## src/rtl/rr_ack_arbiter.sv

```systemverilog
// rr_ack_arbiter: round-robin arbiter for one shared resource.
// The arbiter grants one requester at a time. It then waits for a completion
// ack from the resource. If no ack arrives within ACK_WIN edges, it releases
// the grant and flags a timeout.
//
// Handshake: req[i] is a level request. A grant is a registered one-hot on gnt
// that stays stable until released; changes to req (including the grantee
// dropping its own request) never release it. The grant is released by an ack
// sampled at WAIT edge k, 1 <= k <= ACK_WIN, or by the ACK_WIN-edge timeout.
// Edge 0 is the first edge that samples gnt high. An ack at edge 0, or any ack
// seen while idle, is ignored. done and timeout are one-cycle pulses that
// appear in the cycle after the releasing edge.
module rr_ack_arbiter #(
   parameter int N       = 4,
   parameter int ACK_WIN = 4
) (
   input  logic                 clk,
   input  logic                 rst_n,
   input  logic [N-1:0]         req,
   input  logic                 ack,
   output logic [N-1:0]         gnt,
   output logic [$clog2(N)-1:0] gnt_id,
   output logic                 busy,
   output logic                 done,
   output logic                 timeout,
   output logic [$clog2(N)-1:0] to_id,
   output logic [7:0]           timeout_cnt,
   output logic                 dbg_state_o,
   output logic [$clog2(N)-1:0] dbg_ptr_o
);

   localparam int IDW = $clog2(N);
   localparam int CW  = $clog2(ACK_WIN + 1);

   typedef enum logic {
      S_IDLE = 1'b0,
      S_WAIT = 1'b1
   } state_e;

   state_e         state_q, state_d;
   logic [N-1:0]   gnt_q, gnt_d;
   logic [IDW-1:0] gnt_id_q, gnt_id_d;
   logic [IDW-1:0] ptr_q, ptr_d;
   logic [CW-1:0]  cnt_q, cnt_d;
   logic           done_q, done_d;
   logic           timeout_q, timeout_d;
   logic [IDW-1:0] to_id_q, to_id_d;
   logic [7:0]     tcnt_q, tcnt_d;

   // Arbitration result: first requester at or after ptr, wrapping modulo N.
   logic           pick_found;
   logic [IDW-1:0] pick_idx;
   int             cand;
   logic [IDW-1:0] cand_idx;

   // Index of the requester after the current grantee, wrapping modulo N.
   logic [IDW-1:0] next_ptr;

   // Round-robin search over the request vector starting at ptr.
   always_comb begin
      pick_found = 1'b0;
      pick_idx   = '0;
      cand       = 0;
      cand_idx   = '0;
      for (int i = 0; i < N; i++) begin
         cand = int'(ptr_q) + i;
         if (cand >= N) begin
            cand = cand - N;
         end
         cand_idx = IDW'(cand);
         if (!pick_found && req[cand_idx]) begin
            pick_found = 1'b1;
            pick_idx   = cand_idx;
         end
      end
   end

   // Rotate priority to the requester after whoever was just served.
   always_comb begin
      next_ptr = '0;
      if (gnt_id_q != IDW'(N - 1)) begin
         next_ptr = gnt_id_q + 1'b1;
      end
   end

   // Next-state and output logic for the IDLE/WAIT controller.
   always_comb begin
      state_d   = state_q;
      gnt_d     = gnt_q;
      gnt_id_d  = gnt_id_q;
      ptr_d     = ptr_q;
      cnt_d     = cnt_q;
      done_d    = 1'b0;
      timeout_d = 1'b0;
      to_id_d   = to_id_q;
      tcnt_d    = tcnt_q;

      unique case (state_q)
         S_IDLE: begin
            gnt_d = '0;
            if (pick_found) begin
               gnt_d[pick_idx] = 1'b1;
               gnt_id_d        = pick_idx;
               cnt_d           = '0;
               state_d         = S_WAIT;
            end
         end

         S_WAIT: begin
            if (ack && (cnt_q != '0)) begin
               // Accepted ack. An ack at the last window edge also lands here,
               // so it wins over the timeout.
               gnt_d   = '0;
               done_d  = 1'b1;
               ptr_d   = next_ptr;
               state_d = S_IDLE;
            end else if (cnt_q == CW'(ACK_WIN)) begin
               gnt_d     = '0;
               timeout_d = 1'b1;
               to_id_d   = gnt_id_q;
               if (tcnt_q != 8'hFF) begin
                  tcnt_d = tcnt_q + 8'd1;
               end
               ptr_d   = next_ptr;
               state_d = S_IDLE;
            end else begin
               cnt_d = cnt_q + 1'b1;
            end
         end

         default: begin
            state_d = S_IDLE;
            gnt_d   = '0;
         end
      endcase
   end

   // State register with synchronous active-low reset.
   always_ff @(posedge clk) begin
      if (!rst_n) begin
         state_q   <= S_IDLE;
         gnt_q     <= '0;
         gnt_id_q  <= '0;
         ptr_q     <= '0;
         cnt_q     <= '0;
         done_q    <= 1'b0;
         timeout_q <= 1'b0;
         to_id_q   <= '0;
         tcnt_q    <= '0;
      end else begin
         state_q   <= state_d;
         gnt_q     <= gnt_d;
         gnt_id_q  <= gnt_id_d;
         ptr_q     <= ptr_d;
         cnt_q     <= cnt_d;
         done_q    <= done_d;
         timeout_q <= timeout_d;
         to_id_q   <= to_id_d;
         tcnt_q    <= tcnt_d;
      end
   end

   assign gnt         = gnt_q;
   assign gnt_id      = gnt_id_q;
   assign busy        = (state_q == S_WAIT);
   assign done        = done_q;
   assign timeout     = timeout_q;
   assign to_id       = to_id_q;
   assign timeout_cnt = tcnt_q;
   assign dbg_state_o = state_q;
   assign dbg_ptr_o   = ptr_q;

   // Structural invariants of the grant and completion outputs.
   a_gnt_onehot0: assert property (@(posedge clk) disable iff (!rst_n) $onehot0(gnt_q));
   a_pulse_excl:  assert property (@(posedge clk) disable iff (!rst_n) !(done_q && timeout_q));
   a_busy_gnt:    assert property (@(posedge clk) disable iff (!rst_n) (busy == (gnt_q != '0)));

endmodule

```

## config.mk

```make
export PLATFORM = ihp-sg13g2
export DESIGN_NAME = rr_ack_arbiter
export DESIGN_NICKNAME = d
export VERILOG_FILES = /design/src/rtl/rr_ack_arbiter.sv
export SDC_FILE = /design/constraint.sdc
export NUM_CORES = 1
export LEC_CHECK = 0
export ABC_AREA = 1
export BUFFER_PORTS_ARGS = -buffer_cell sg13g2_buf_4
export CORE_ASPECT_RATIO = 1.25
export CORE_MARGIN = 20
export CORE_UTILIZATION = 37
export CTS_CLUSTER_DIAMETER = 80
export DETAILED_ROUTE_END_ITERATION = 7
export PLACE_DENSITY = 0.59
export SLEW_MARGIN = 40
export SYNTH_ARGS = -nofsm -noshare
export SYNTH_HDL_FRONTEND = slang
export SYNTH_SLANG_ARGS = --single-unit
```

## constraint.sdc

```tcl
create_clock -name clk -period 1.3 [get_ports clk]
set_input_delay 0.26 -clock clk [delete_from_list [all_inputs] [get_ports clk]]
set_output_delay 0.26 -clock clk [all_outputs]
set_load 0.01 [all_outputs]
```

Word-level counts from Yosys, hierarchy flattened
Index checks and enable logic that the tools add are counted.
Widths: inputs -> output; s select.
{"block": "op_classes", "bitwise": 3, "n_mux": 39, "n_eq_ne": 7, "reduce_logical": 17, "n_addsub": 10, "n_lt_le_gt_ge": 10}
{"operator": "$mux 2", "n": 11}
{"operator": "$lt 2x3->1 const B", "n": 5}
{"operator": "$mux 1", "n": 14}
{"operator": "$mux 4", "n": 3}
{"operator": "$ge 3x3->1 const B", "n": 3}
{"operator": "$mux 3", "n": 3}
{"operator": "$add 8x1->8 const B", "n": 1}
{"operator": "$bmux 1 s2", "n": 4}
{"operator": "$ne 2x2->1 const B", "n": 4}
{"operator": "$ne 8x8->1 const B", "n": 1}
{"operator": "$pmux 4 s2", "n": 1}
{"operator": "$sub 2x1->2 const B", "n": 4}
{"operator": "$add 2x2->3 const B", "n": 2}
{"operator": "$pmux 3 s2", "n": 1}
{"operator": "$reduce_and 2->1", "n": 3}
{"operator": "$reduce_and 3->1", "n": 2}
{"operator": "$logic_and 1x1->1", "n": 5}
{"operator": "$reduce_and 4->1", "n": 1}
{"operator": "$add 2x1->3 const B", "n": 1}
{"operator": "$add 3x1->3 const B", "n": 1}
{"operator": "$eq 3x3->1 const B", "n": 1}
{"operator": "$ge 2x3->1 const B", "n": 1}
{"operator": "$logic_not 1->1", "n": 3}
{"operator": "$ne 3x1->1 const B", "n": 1}
{"operator": "other kinds (8)", "n": 10}
{"block": "word_totals", "word_cells": 95, "inputBits": 7, "reg_bits": 24, "output_inout_bits": 22}

Depth between registers and ports, before layout
Gate-level depths: netlist of run 1.
{"block": "logic_depth", "depth_word": 20, "depth_mapped": 12, "depth_no_buf": 12}

Worst setup path after synthesis of run 1
OpenSTA, ideal clock, no wires.
{"block": "synth_timing", "kind": "reg2reg", "from": "register tcnt_q[0] (netlist: timeout_cnt[0])", "to": "register tcnt_q[2] (netlist: timeout_cnt[2])", "required_ns": 1.174, "path_stages_with_launch": 12, "path_slack_ns": 0.221, "path_buffers": 0, "period_less_slack_ns": 1.079, "t_arrival_ns": 0.953, "setup_time_ns": 0.126, "cell_sequence": "dfrbpq_1 -> nand2_2 -> nor3_2 -> nand2_2 -> nor2b_2 -> nand2_1 -> nand2_2 -> nand2_2 -> inv_4 -> nor2_2 -> nor2_1 -> nor3_2"}
{"block": "synth_between", "elab_chain_cells": 2}
{"item": "start, declared", "line": "48", "source": "logic [7:0] tcnt_q, tcnt_d;"}
{"item": "start signal, assigned", "line": "159", "source": "tcnt_q <= tcnt_d;"}
{"item": "parallel branches: the longest is 2 deep, another holds $add 8x1->8"}
Several ways; the timed one is not identified.
A chain may end at the register's enable or synchronous reset.

Worst setup path after layout of run 1
{"block": "layout_timing", "from": "register ptr_q[0] (netlist: dbg_ptr_o[0])", "to": "register gnt_q[1] (netlist: gnt[1])"}
{"block": "layout_between", "elab_chain_cells": 20}
{"item": "start, declared", "line": "43", "source": "logic [IDW-1:0] ptr_q, ptr_d;"}
{"item": "start signal, assigned", "line": "154", "source": "ptr_q <= ptr_d;"}
{"item": "parallel branches: the longest is 18 deep, another holds $add 2x1->3"}
{"item": "$mux 4 *", "line": "101", "source": "if (pick_found) begin"}
{"item": "$pmux 4 s2 *", "line": "98", "source": "unique case (state_q)"}
{"item": "end signal, assigned", "line": "152", "source": "gnt_q <= gnt_d;"}
{"item": "end, declared", "line": "41", "source": "logic [N-1:0] gnt_q, gnt_d;"}
Every way passes the cells marked *. The select of a mux whose other input is x is not followed.

==> results.yml, run 1 <==
worst_setup_path:
  worstSetupStartpointType: "flip-flop"
  path_max_fanout: 6
  worstPathRequired_ns: 1.38
  crit_top_cell: "nor2b_1"
  crit_chain: "buf_8, xnor2_1, nor2_2, o21ai_1, nand2_2, nor2_2, nor2b_1, nor2b_1, nor2b_1"
  worstPathArrival_ns: 1.30
  slowest_delay_ns: 0.23
  crit_type: "reg -> reg"
  crit_path_end_kind: "flip-flop"
  cp_slowest_cell: "dfrbpq_2"
route:
  dr_wl_metal3_mm: 1.82
  wl_metal4_um: 176
  first_pass_iters: 4
  wl_per_cell_um: 20.9
  finalWirelength_mm: 5.01
  drtIter0Drc: 68
  num_vias: 1271
  ant_nets: 0
  vias_per_cell: 5.30
  drc: 0
  drt-metal2-wl_mm: 3.01
sta:
  skew_ns: 0.00130
  report.final.slew_viol_count: 0
  rsz0062_at_grt: "true"
  fin_crit_sh: 0.937
  setup_viol: 0
  timing.fmax_mhz: 821
  whs_ns: 0.240
  slew_headroom: 0.929
  finalCriticalPeriod_ns: 1.22
  hold_viol_final: 0
  worst_pin_slew_ns: 0.179
  drv_fanout: 0
  fin_setup_tns_ns: 0
pwr:
  p_leak_uw: 0.208
  power_frac_comb: 0.159
  power.share.clock: 0.186
  power.internal_uw: 1310
  power_density_nw_per_um2: 511
  switching_power_uw: 340
  seq_power_share: 0.655
  switching_share: 0.206
  finalPower_uw: 1650
  ir_drop_mv: 4.82
floorplanning:
  die-area_um2: 15000
  core_area_um2: 6340
  rows: 23
  die_w_um: 114
  die_h_um: 132
  taps: 0
  start_util: 0.395
  ios: 29
global_route:
  grt_usage: 0.0460
  grt_pass1_wl_mm: 7.50
  gr-usage-metal3: 0.0639
  grt_use_metal2: 0.127
  grt_pass1_vias: 1235
  antenna_found_initial: 0
  metal4_usage: 0
  overflow: 0
  top_usage_layer: "Metal2"
  grt_max_degree: 9
cells_and_area:
  drive_above_1_share: 0.275
  final_cell_mix: "buf_4, nand2_1, tiehi"
  multi_input_area_um2: 1160
  seq_area_um2: 1180
  antenna_cells: 0
  layout_commonest_cell: "buf_4"
  syn_to_final_growth_pct: 28.8
  fillers: 389
  nets: 249
  post-route-util: 0.509
flow_run:
  maxCapViolCount: 0
clock_network:
  clk_pin_slew_ns: 0.05
  clock_sinks: 24
  clkLatencyLatePin_ns: 0.19
  h-tree-depth: 2
  cts_tree: "built"
  cts-buffers-inserted: 5
  root_buffer: "buf_4"
  clockBufferDepth: 2
logic_synthesis:
  yosysTopAreaCellShare: 0.470
  ys_warn_count: 1
  yosys.area.top_type: "dfrbpq_1"
  syn_avg_cell_area_um2: 14.1
  syn_area_um2: 2500
  seq_area_frac_synth: 0.470
  synthCells: 178
  synth_cell_types: 24
  synthTopCellsByArea: "dfrbpq_1, nand2_1, a21oi_1"
  synth_seq_cells: 24
  synth_ff_type: "dfrbpq_1"
placed_design:
  dp_hpwl_mm: 3.90
  place_congestion: 0.507
  io_buffers: 28
hold_path:
  min_path_type: "in -> reg"
outcome:
  status: "complete, no violations"
## flip-flops by register name, indices dropped and copies added, names as in the netlist
signal	count
busy	1
cnt_q	3
dbg_ptr_o	2
done	1
gnt	4
gnt_id	2
timeout	1
timeout_cnt	8
to_id	2
## what timing repair did
item,CTS,global route
resized for setup,0,13
setup buffers,0,4
hold buffers,0,0
endpoints found under the setup margin,0,12
## power groups by stage
stage,clock (uW),combinational [uW],sequential [uW]
2_1_floorplan,0,152,1090
3_3_place_gp,0,240,1090
3_5_place_dp,0,247,1090
4_1_cts,317,248,1080
5_1_grt,345,294,1080
6_report,307,262,1080
## worst paths after layout
path | slack [ns] | start | endpoint | depth (start not counted)
setup / recovery | 0.08 | dbg_ptr_o[0]$_SDFFE_PN0P_ | gnt[1]$_SDFFE_PN0P_ | 9
hold / removal | 0.24 | rst_n | gnt[1]$_SDFFE_PN0P_ | 2
setup reg to reg | 0.08 | dbg_ptr_o[0]$_SDFFE_PN0P_ | gnt[1]$_SDFFE_PN0P_ | 9
hold reg to reg | 0.31 | gnt[2]$_SDFFE_PN0P_ | gnt[2]$_SDFFE_PN0P_ | 2
## critical path, delay by kind of cell (launching register included)
family	cells	cell delay (ns)
buf+inv	1	0.10
compound gates	1	0.15
flops	1	0.23
simple gates	6	0.49
xor+xnor	1	0.13
## cells in the mapped netlist (2+ instances only)
library cell / count
nor2_1: 17
nor3_1: 5
nand2_2: 7
nand3_1: 8
dfrbpq_1: 24
nor3_2: 6
inv_1: 22
nand2_1: 35
xor2_1: 2
buf_1: 3
nor2b_2: 3
a21oi_1: 19
nor2_2: 3
o21ai_1: 10
nor2b_1: 5
## cell families after synthesis
kind of cell	after synthesis	share of synthesized area
AOI/OAI and AO/OA	30	0.110
xor gates and xnor gates	3	0.0174
buffers and inverters	28	0.0732
DFF	24	0.470
other	1	0.00290
and+or+nand+nor	92	0.327
## routing by layer
layer   up-vias  share of wire
Metal4        0          0.035
Metal2      536           0.60
Metal3       46           0.36
Metal1      689              -
Metal5        -              0
## area by class of cell
type | count | area share
Inverter | 24 | 0.0427
Multi-Input combinational cell | 125 | 0.361
Clock buffer | 5 | 0.0225
Tie cell | 24 | 0.0540
Timing Repair Buffer | 38 | 0.154
Sequential cell | 24 | 0.366
## per-stage QoR
stage	setup slack, ns	cells	instance area, um2
after floorplan	0.221	201	2670
after global placement	0.0839	231	3080
after detailed placement	0.0408	231	3080
after CTS	0.0256	236	3150
after global routing	-0.0555	240	3230
final	0.0823	240	3230
Note: power is estimated with default switching activity, not from simulation.
==> run 2, diff against run 1 <==
--- a/config.mk
+++ b/config.mk
@@ -6,13 +6,13 @@
 export NUM_CORES = 1
 export LEC_CHECK = 0
 export ABC_AREA = 1
-export BUFFER_PORTS_ARGS = -buffer_cell sg13g2_buf_4
 export CORE_ASPECT_RATIO = 1.25
 export CORE_MARGIN = 20
 export CORE_UTILIZATION = 37
 export CTS_CLUSTER_DIAMETER = 80
 export DETAILED_ROUTE_END_ITERATION = 7
-export PLACE_DENSITY = 0.59
+export DONT_BUFFER_PORTS = 1
+export PLACE_DENSITY = 0.56
 export SLEW_MARGIN = 40
 export SYNTH_ARGS = -nofsm -noshare
 export SYNTH_HDL_FRONTEND = slang
==> constraint.sdc (replaced) <==
create_clock -name clk -period 1.1 [get_ports clk]
set_input_delay 0.22 -clock clk [delete_from_list [all_inputs] [get_ports clk]]
set_output_delay 0.22 -clock clk [all_outputs]
set_load 0.01 [all_outputs]
==> run 2 against run 1 <==
The flow now finishes with violations (setup timing); combinational power increased by 16%; clock skew grew 0.0044 ns; die area unchanged; power grew 18%; final area down 0.51%; cell count is 3.3% higher; worst setup slack got worse by 0.19 ns; sequential power increased by 19%; sequential cell count did not move; non-clock buffer count increased by 8; critical path type unchanged; critical endpoint unchanged.
==> results.yml, run 2 (same netlist as run 1, synthesis figures left out) <==
worst_setup_path:
  crit_type: "reg -> reg"
  r2r_end: "gnt[1]$_SDFFE_PN0P_"
  r2r-start: "dbg_ptr_o[0]$_SDFFE_PN0P_"
  crit_chain: "buf_2, nand2_2, nand2_2, nand2_1, nand3_1, nand3_1, nand3_1, nor2b_1, nor2b_1, nor2b_1"
  r2r_cells: 10
  slowest_delay_ns: 0.24
  path_max_fanout: 7
  crit_path_end_kind: "flip-flop"
  worstPathArrival_ns: 1.28
  cp_slowest_cell: "dfrbpq_2"
  rrSetupSlack_ns: -0.10
  worstSetupStartpointType: "flip-flop"
  worstPathRequired_ns: 1.18
cells_and_area:
  post-route-util: 0.506
  final_cell_mix: "buf_1, tiehi, nand2_2, nand2_1, inv_1"
  syn_to_final_growth_pct: 28.2
  nets: 257
  largest_register_ff_count: 8
  final_cell_count_no_fill: 248
  layout_commonest_cell: "buf_1"
  drive_above_1_share: 0.290
  antenna_cells: 0
global_route:
  overflow: 0
  antenna_found_initial: 0
  grt_pass1_wl_mm: 8.08
  grt_max_degree: 13
  grt_pass1_vias: 1321
  grt_usage: 0.0489
sta:
  fin_crit_sh: 1.09
  finalCriticalPeriod_ns: 1.20
  rsz0062_at_grt: "true"
  fin_ws_ns: -0.103
  worst_pin_slew_ns: 0.183
  hold_viol_final: 0
  slew_headroom: 0.927
  setup_viol: 8
  skew_ns: 0.00572
  report.final.slew_viol_count: 0
  drv_fanout: 0
  timing.fmax_mhz: 831
route:
  num_vias: 1299
  vias_per_cell: 5.24
  drc: 0
  finalWirelength_mm: 5.20
  drtIter0Drc: 68
  first_pass_iters: 4
  ant_nets: 0
  wl_per_cell_um: 21.0
outcome:
  status: "finished with violations"
  violations: "setup timing"
clock_network:
  clockBufferDepth: 2
  h-tree-depth: 2
  cts_tree: "built"
  clock_sinks: 24
  cts-buffers-inserted: 5
  clkLatencyLatePin_ns: 0.20
  cts_hold_buf: 0
  root_buffer: "buf_4"
  clk_pin_slew_ns: 0.05
pwr:
  power_density_nw_per_um2: 608
  finalPower_uw: 1950
  p_leak_uw: 0.207
  ir_drop_mv: 3.84
hold_path:
  min_to: "dbg_ptr_o[1]$_SDFFE_PN0P_"
  min_path_type: "in -> reg"
  min_path_cells: 2
  min_from: "rst_n"
placed_design:
  io_buffers: 0
  place_congestion: 0.484
  dp_hpwl_mm: 3.73
  place_ws_ns: -0.114
  dp.cells: 221
floorplanning:
  rows: 23
  taps: 0
  die_h_um: 132
  start_util: 0.395
  ios: 29
  die-area_um2: 15000
  core_area_um2: 6340
  die_w_um: 114
flow_run:
  maxCapViolCount: 0
==> run 2: cell count changes in the layout (fill, tap and decap cells not counted), moves of 5 or more <==
cell,delta
nor2_2,+5
buf_1,+30
nand2_2,+10
buf_4,-28
buf_2,+6
a21oi_1,-7
nand2_1,-10
nor2_1,-5
a21oi_2,+7
==> run 2: cell type report <==
class / count / area, um2
clock buffer: 5 / 72.6
fill: 384 / 3130
inverter: 24 / 143
multi-input combinational: 125 / 1270
sequential: 24 / 1180
tie: 24 / 174
timing repair buffer: 46 / 363
==> run 2: layer usage <==
| metal | part of all wire | GRT usage | up-vias | wire length, um |
|---|---|---|---|---|
| Metal5 | 0 | 0 | - | 0 |
| Metal4 | 0.013 | 0 | 0 | 65 |
| Metal3 | 0.38 | 0.0732 | 22 | 1980 |
| Metal2 | 0.61 | 0.128 | 571 | 3160 |
| Metal1 | - | - | 706 | - |
==> run 2: repair_timing <==
item,4_1_cts,5_1_grt
setup buffers,14,10
hold endpoints to repair,0,0
pin swaps,14,15
gates cloned,0,0
resized for setup,17,30
endpoints found under the setup margin,10,19
==> run 2: where the power goes <==
part	switching (uW)	internal, uW
clock network	197	168
logic	177	127
registers	38.6	1240
total	413	1540
==> run 2: critical path, delay by kind of cell (launching register included) <==
| family | cells | cell delay, ns |
|---|---|---|
| simple gates | 9 | 0.75 |
| flops | 1 | 0.24 |
| buf+inv | 1 | 0.11 |
==> run 2: worst max-delay path by stage <==
stage | slack, ns | end | start
6_report | -0.10 | gnt[1]$_SDFFE_PN0P_ | dbg_ptr_o[0]$_SDFFE_PN0P_
5_1_grt | -0.20 | gnt[1]$_SDFFE_PN0P_ | dbg_ptr_o[0]$_SDFFE_PN0P_
4_1_cts | -0.06 | gnt[3]$_SDFFE_PN0P_ | dbg_ptr_o[0]$_SDFFE_PN0P_
3_5_place_dp | -0.11 | gnt[3]$_SDFFE_PN0P_ | dbg_ptr_o[0]$_SDFFE_PN0P_
3_3_place_gp | -0.07 | gnt[1]$_SDFFE_PN0P_ | dbg_ptr_o[0]$_SDFFE_PN0P_
2_1_floorplan | 0.02 | timeout_cnt[2]$_SDFFE_PN0P_ | timeout_cnt[0]$_SDFFE_PN0P_
==> run 2: per-stage QoR <==
stage               hold slack, ns  cell area, um2  TNS (ns)
global route                 0.106            3210     -1.65
finish                       0.108            3210    -0.550
floorplan                    0.292            2670         0
detailed placement           0.318            2800    -0.680
global placement             0.308            2800    -0.227
CTS                          0.104            3040    -0.208
==> run 3, diff against run 2 <==
--- a/config.mk
+++ b/config.mk
@@ -6,13 +6,15 @@
 export NUM_CORES = 1
 export LEC_CHECK = 0
 export ABC_AREA = 1
+export CELL_PAD_IN_SITES_DETAIL_PLACEMENT = 0
+export CELL_PAD_IN_SITES_GLOBAL_PLACEMENT = 1
 export CORE_ASPECT_RATIO = 1.25
 export CORE_MARGIN = 20
 export CORE_UTILIZATION = 37
 export CTS_CLUSTER_DIAMETER = 80
 export DETAILED_ROUTE_END_ITERATION = 7
 export DONT_BUFFER_PORTS = 1
-export PLACE_DENSITY = 0.56
+export PLACE_DENSITY = 0.7
 export SLEW_MARGIN = 40
 export SYNTH_ARGS = -nofsm -noshare
 export SYNTH_HDL_FRONTEND = slang
==> run 3 against run 2 <==
The run still ends with setup timing unresolved; fmax rose by 1.3%; non-clock buffer count did not move; critical path type unchanged; global-route usage fell by 0.056 points; sequential share of layout area barely moved; power fell by 1.2%.
==> results.yml, run 3 (same netlist as run 1, synthesis figures left out) <==
worst_setup_path:
  crit_chain: "buf_8, xnor2_1, buf_1, nor2_2, o21ai_1, nand2_1, nor2_2, nor2b_1, nor2b_1, nor2b_1"
  crit_type: "reg -> reg"
  path_max_fanout: 3
  crit_top_cell: "nor2b_1"
  worstSetupStartpointType: "flip-flop"
  slowest_delay_ns: 0.22
  crit_path_end_kind: "flip-flop"
  path_delay_family: "simple AND/OR/NAND/NOR gates"
  cp_slowest_cell: "dfrbpq_2"
  worstPathArrival_ns: 1.26
  worstPathBufferInverterCount: 2
  worstPathRequired_ns: 1.17
cells_and_area:
  layout_commonest_cell: "buf_1"
  drive_above_1_share: 0.258
  post-route-util: 0.505
  syn_to_final_growth_pct: 28.0
  largest_register_ff_count: 8
  nets: 257
  seq_area_um2: 1180
  antenna_cells: 0
  final_cell_mix: "buf_1, nand2_1, tiehi"
  multi_input_area_um2: 1230
  fillers: 392
route:
  drc: 0
  drtIter0Drc: 83
  ant_nets: 0
  wl_per_cell_um: 20.5
  first_pass_iters: 4
  vias_per_cell: 5.25
  num_vias: 1301
  finalWirelength_mm: 5.09
placed_design:
  dp_hpwl_mm: 3.87
  place_ws_ns: -0.0629
  place_congestion: 0.491
  io_buffers: 0
clock_network:
  clk_pin_slew_ns: 0.04
  h-tree-depth: 2
  cts_hold_buf: 0
  clockBufferDepth: 2
  clkLatencyLatePin_ns: 0.19
  root_buffer: "buf_4"
  clock_sinks: 24
  cts-buffers-inserted: 5
  cts_tree: "built"
sta:
  timing.fmax_mhz: 842
  finalCriticalPeriod_ns: 1.19
  report.final.slew_viol_count: 0
  worst_pin_slew_ns: 0.182
  drv_fanout: 0
  rsz0062_at_grt: "true"
  skew_ns: 0.00123
  setup_viol: 7
  slew_headroom: 0.927
  hold_viol_final: 0
  fin_ws_ns: -0.0879
  fin_crit_sh: 1.08
  whs_ns: 0.116
global_route:
  grt_max_degree: 13
  overflow: 0
  grt_usage: 0.0483
  antenna_found_initial: 0
  grt_pass1_wl_mm: 7.87
  grt_pass1_vias: 1236
outcome:
  violations: "setup timing"
  status: "finished with violations"
floorplanning:
  die-area_um2: 15000
  taps: 0
  die_h_um: 132
  rows: 23
  ios: 29
  start_util: 0.395
  die_w_um: 114
  core_area_um2: 6340
pwr:
  p_leak_uw: 0.207
  ir_drop_mv: 6.67
  power_density_nw_per_um2: 602
hold_path:
  min_path_type: "in -> reg"
flow_run:
  maxCapViolCount: 0
## run 3: changes by cell type in the layout (fill, tap and decap cells not counted), moves of 2 or more
cell	delta
buf_8	+3
nand2_2	-3
buf_2	-2
a21oi_2	-5
a21oi_1	+5
inv_2	+2
nand2_1	+3
## run 3: layout make-up
type | instances | share of cell area
Inverter | 24 | 0.0441
Timing Repair Buffer | 46 | 0.127
Multi-Input combinational cell | 125 | 0.383
Sequential cell | 24 | 0.369
Tie cell | 24 | 0.0543
Clock buffer | 5 | 0.0226
## run 3: worst paths after layout
kind                             startpoint             endpoint  slack, ns  cells after the start
hold reg to reg         gnt[3]$_SDFFE_PN0P_  gnt[3]$_SDFFE_PN0P_       0.34                      2
setup reg to reg  dbg_ptr_o[0]$_SDFFE_PN0P_  gnt[1]$_SDFFE_PN0P_      -0.09                     10
setup / recovery  dbg_ptr_o[0]$_SDFFE_PN0P_  gnt[1]$_SDFFE_PN0P_      -0.09                     10
hold / removal                        rst_n  gnt[1]$_SDFFE_PN0P_       0.12                      1
## run 3: power breakdown
part	internal, uW	switching [uW]
Clock	168	181
Combinational	127	174
Sequential	1240	35.8
## run 3: metrics by stage
stage	total power (uW)	cells	cell area (um2)	setup TNS, ns
after global routing	2010	248	3210	-1.35
after floorplan	1470	201	2670	0
after detailed placement	1540	227	2850	-0.156
after CTS	1920	238	3040	-0.143
final	1930	248	3210	-0.353
after global placement	1540	227	2850	-0.0613
## run 3: worst register-to-register path: cells and delay by family (launching register included)
family	cells	stage delay, ns
AND/OR/NAND/NOR	6	0.42
buffers and inverters	2	0.21
flip-flops	1	0.22
XOR/XNOR	1	0.13
AO/OA/AOI/OAI	1	0.08
## run 3: metal layers
metal	routed length, um	GRT usage
Metal5	0	0
Metal4	182	0.000630
Metal2	3070	0.137
Metal3	1840	0.0641
## run 3: timing repair
item | 4_1_cts | 5_1_grt
setup buffers | 7 | 12
endpoints found under the setup margin | 10 | 16
gates resized for setup | 16 | 21
pin swaps | 6 | 16
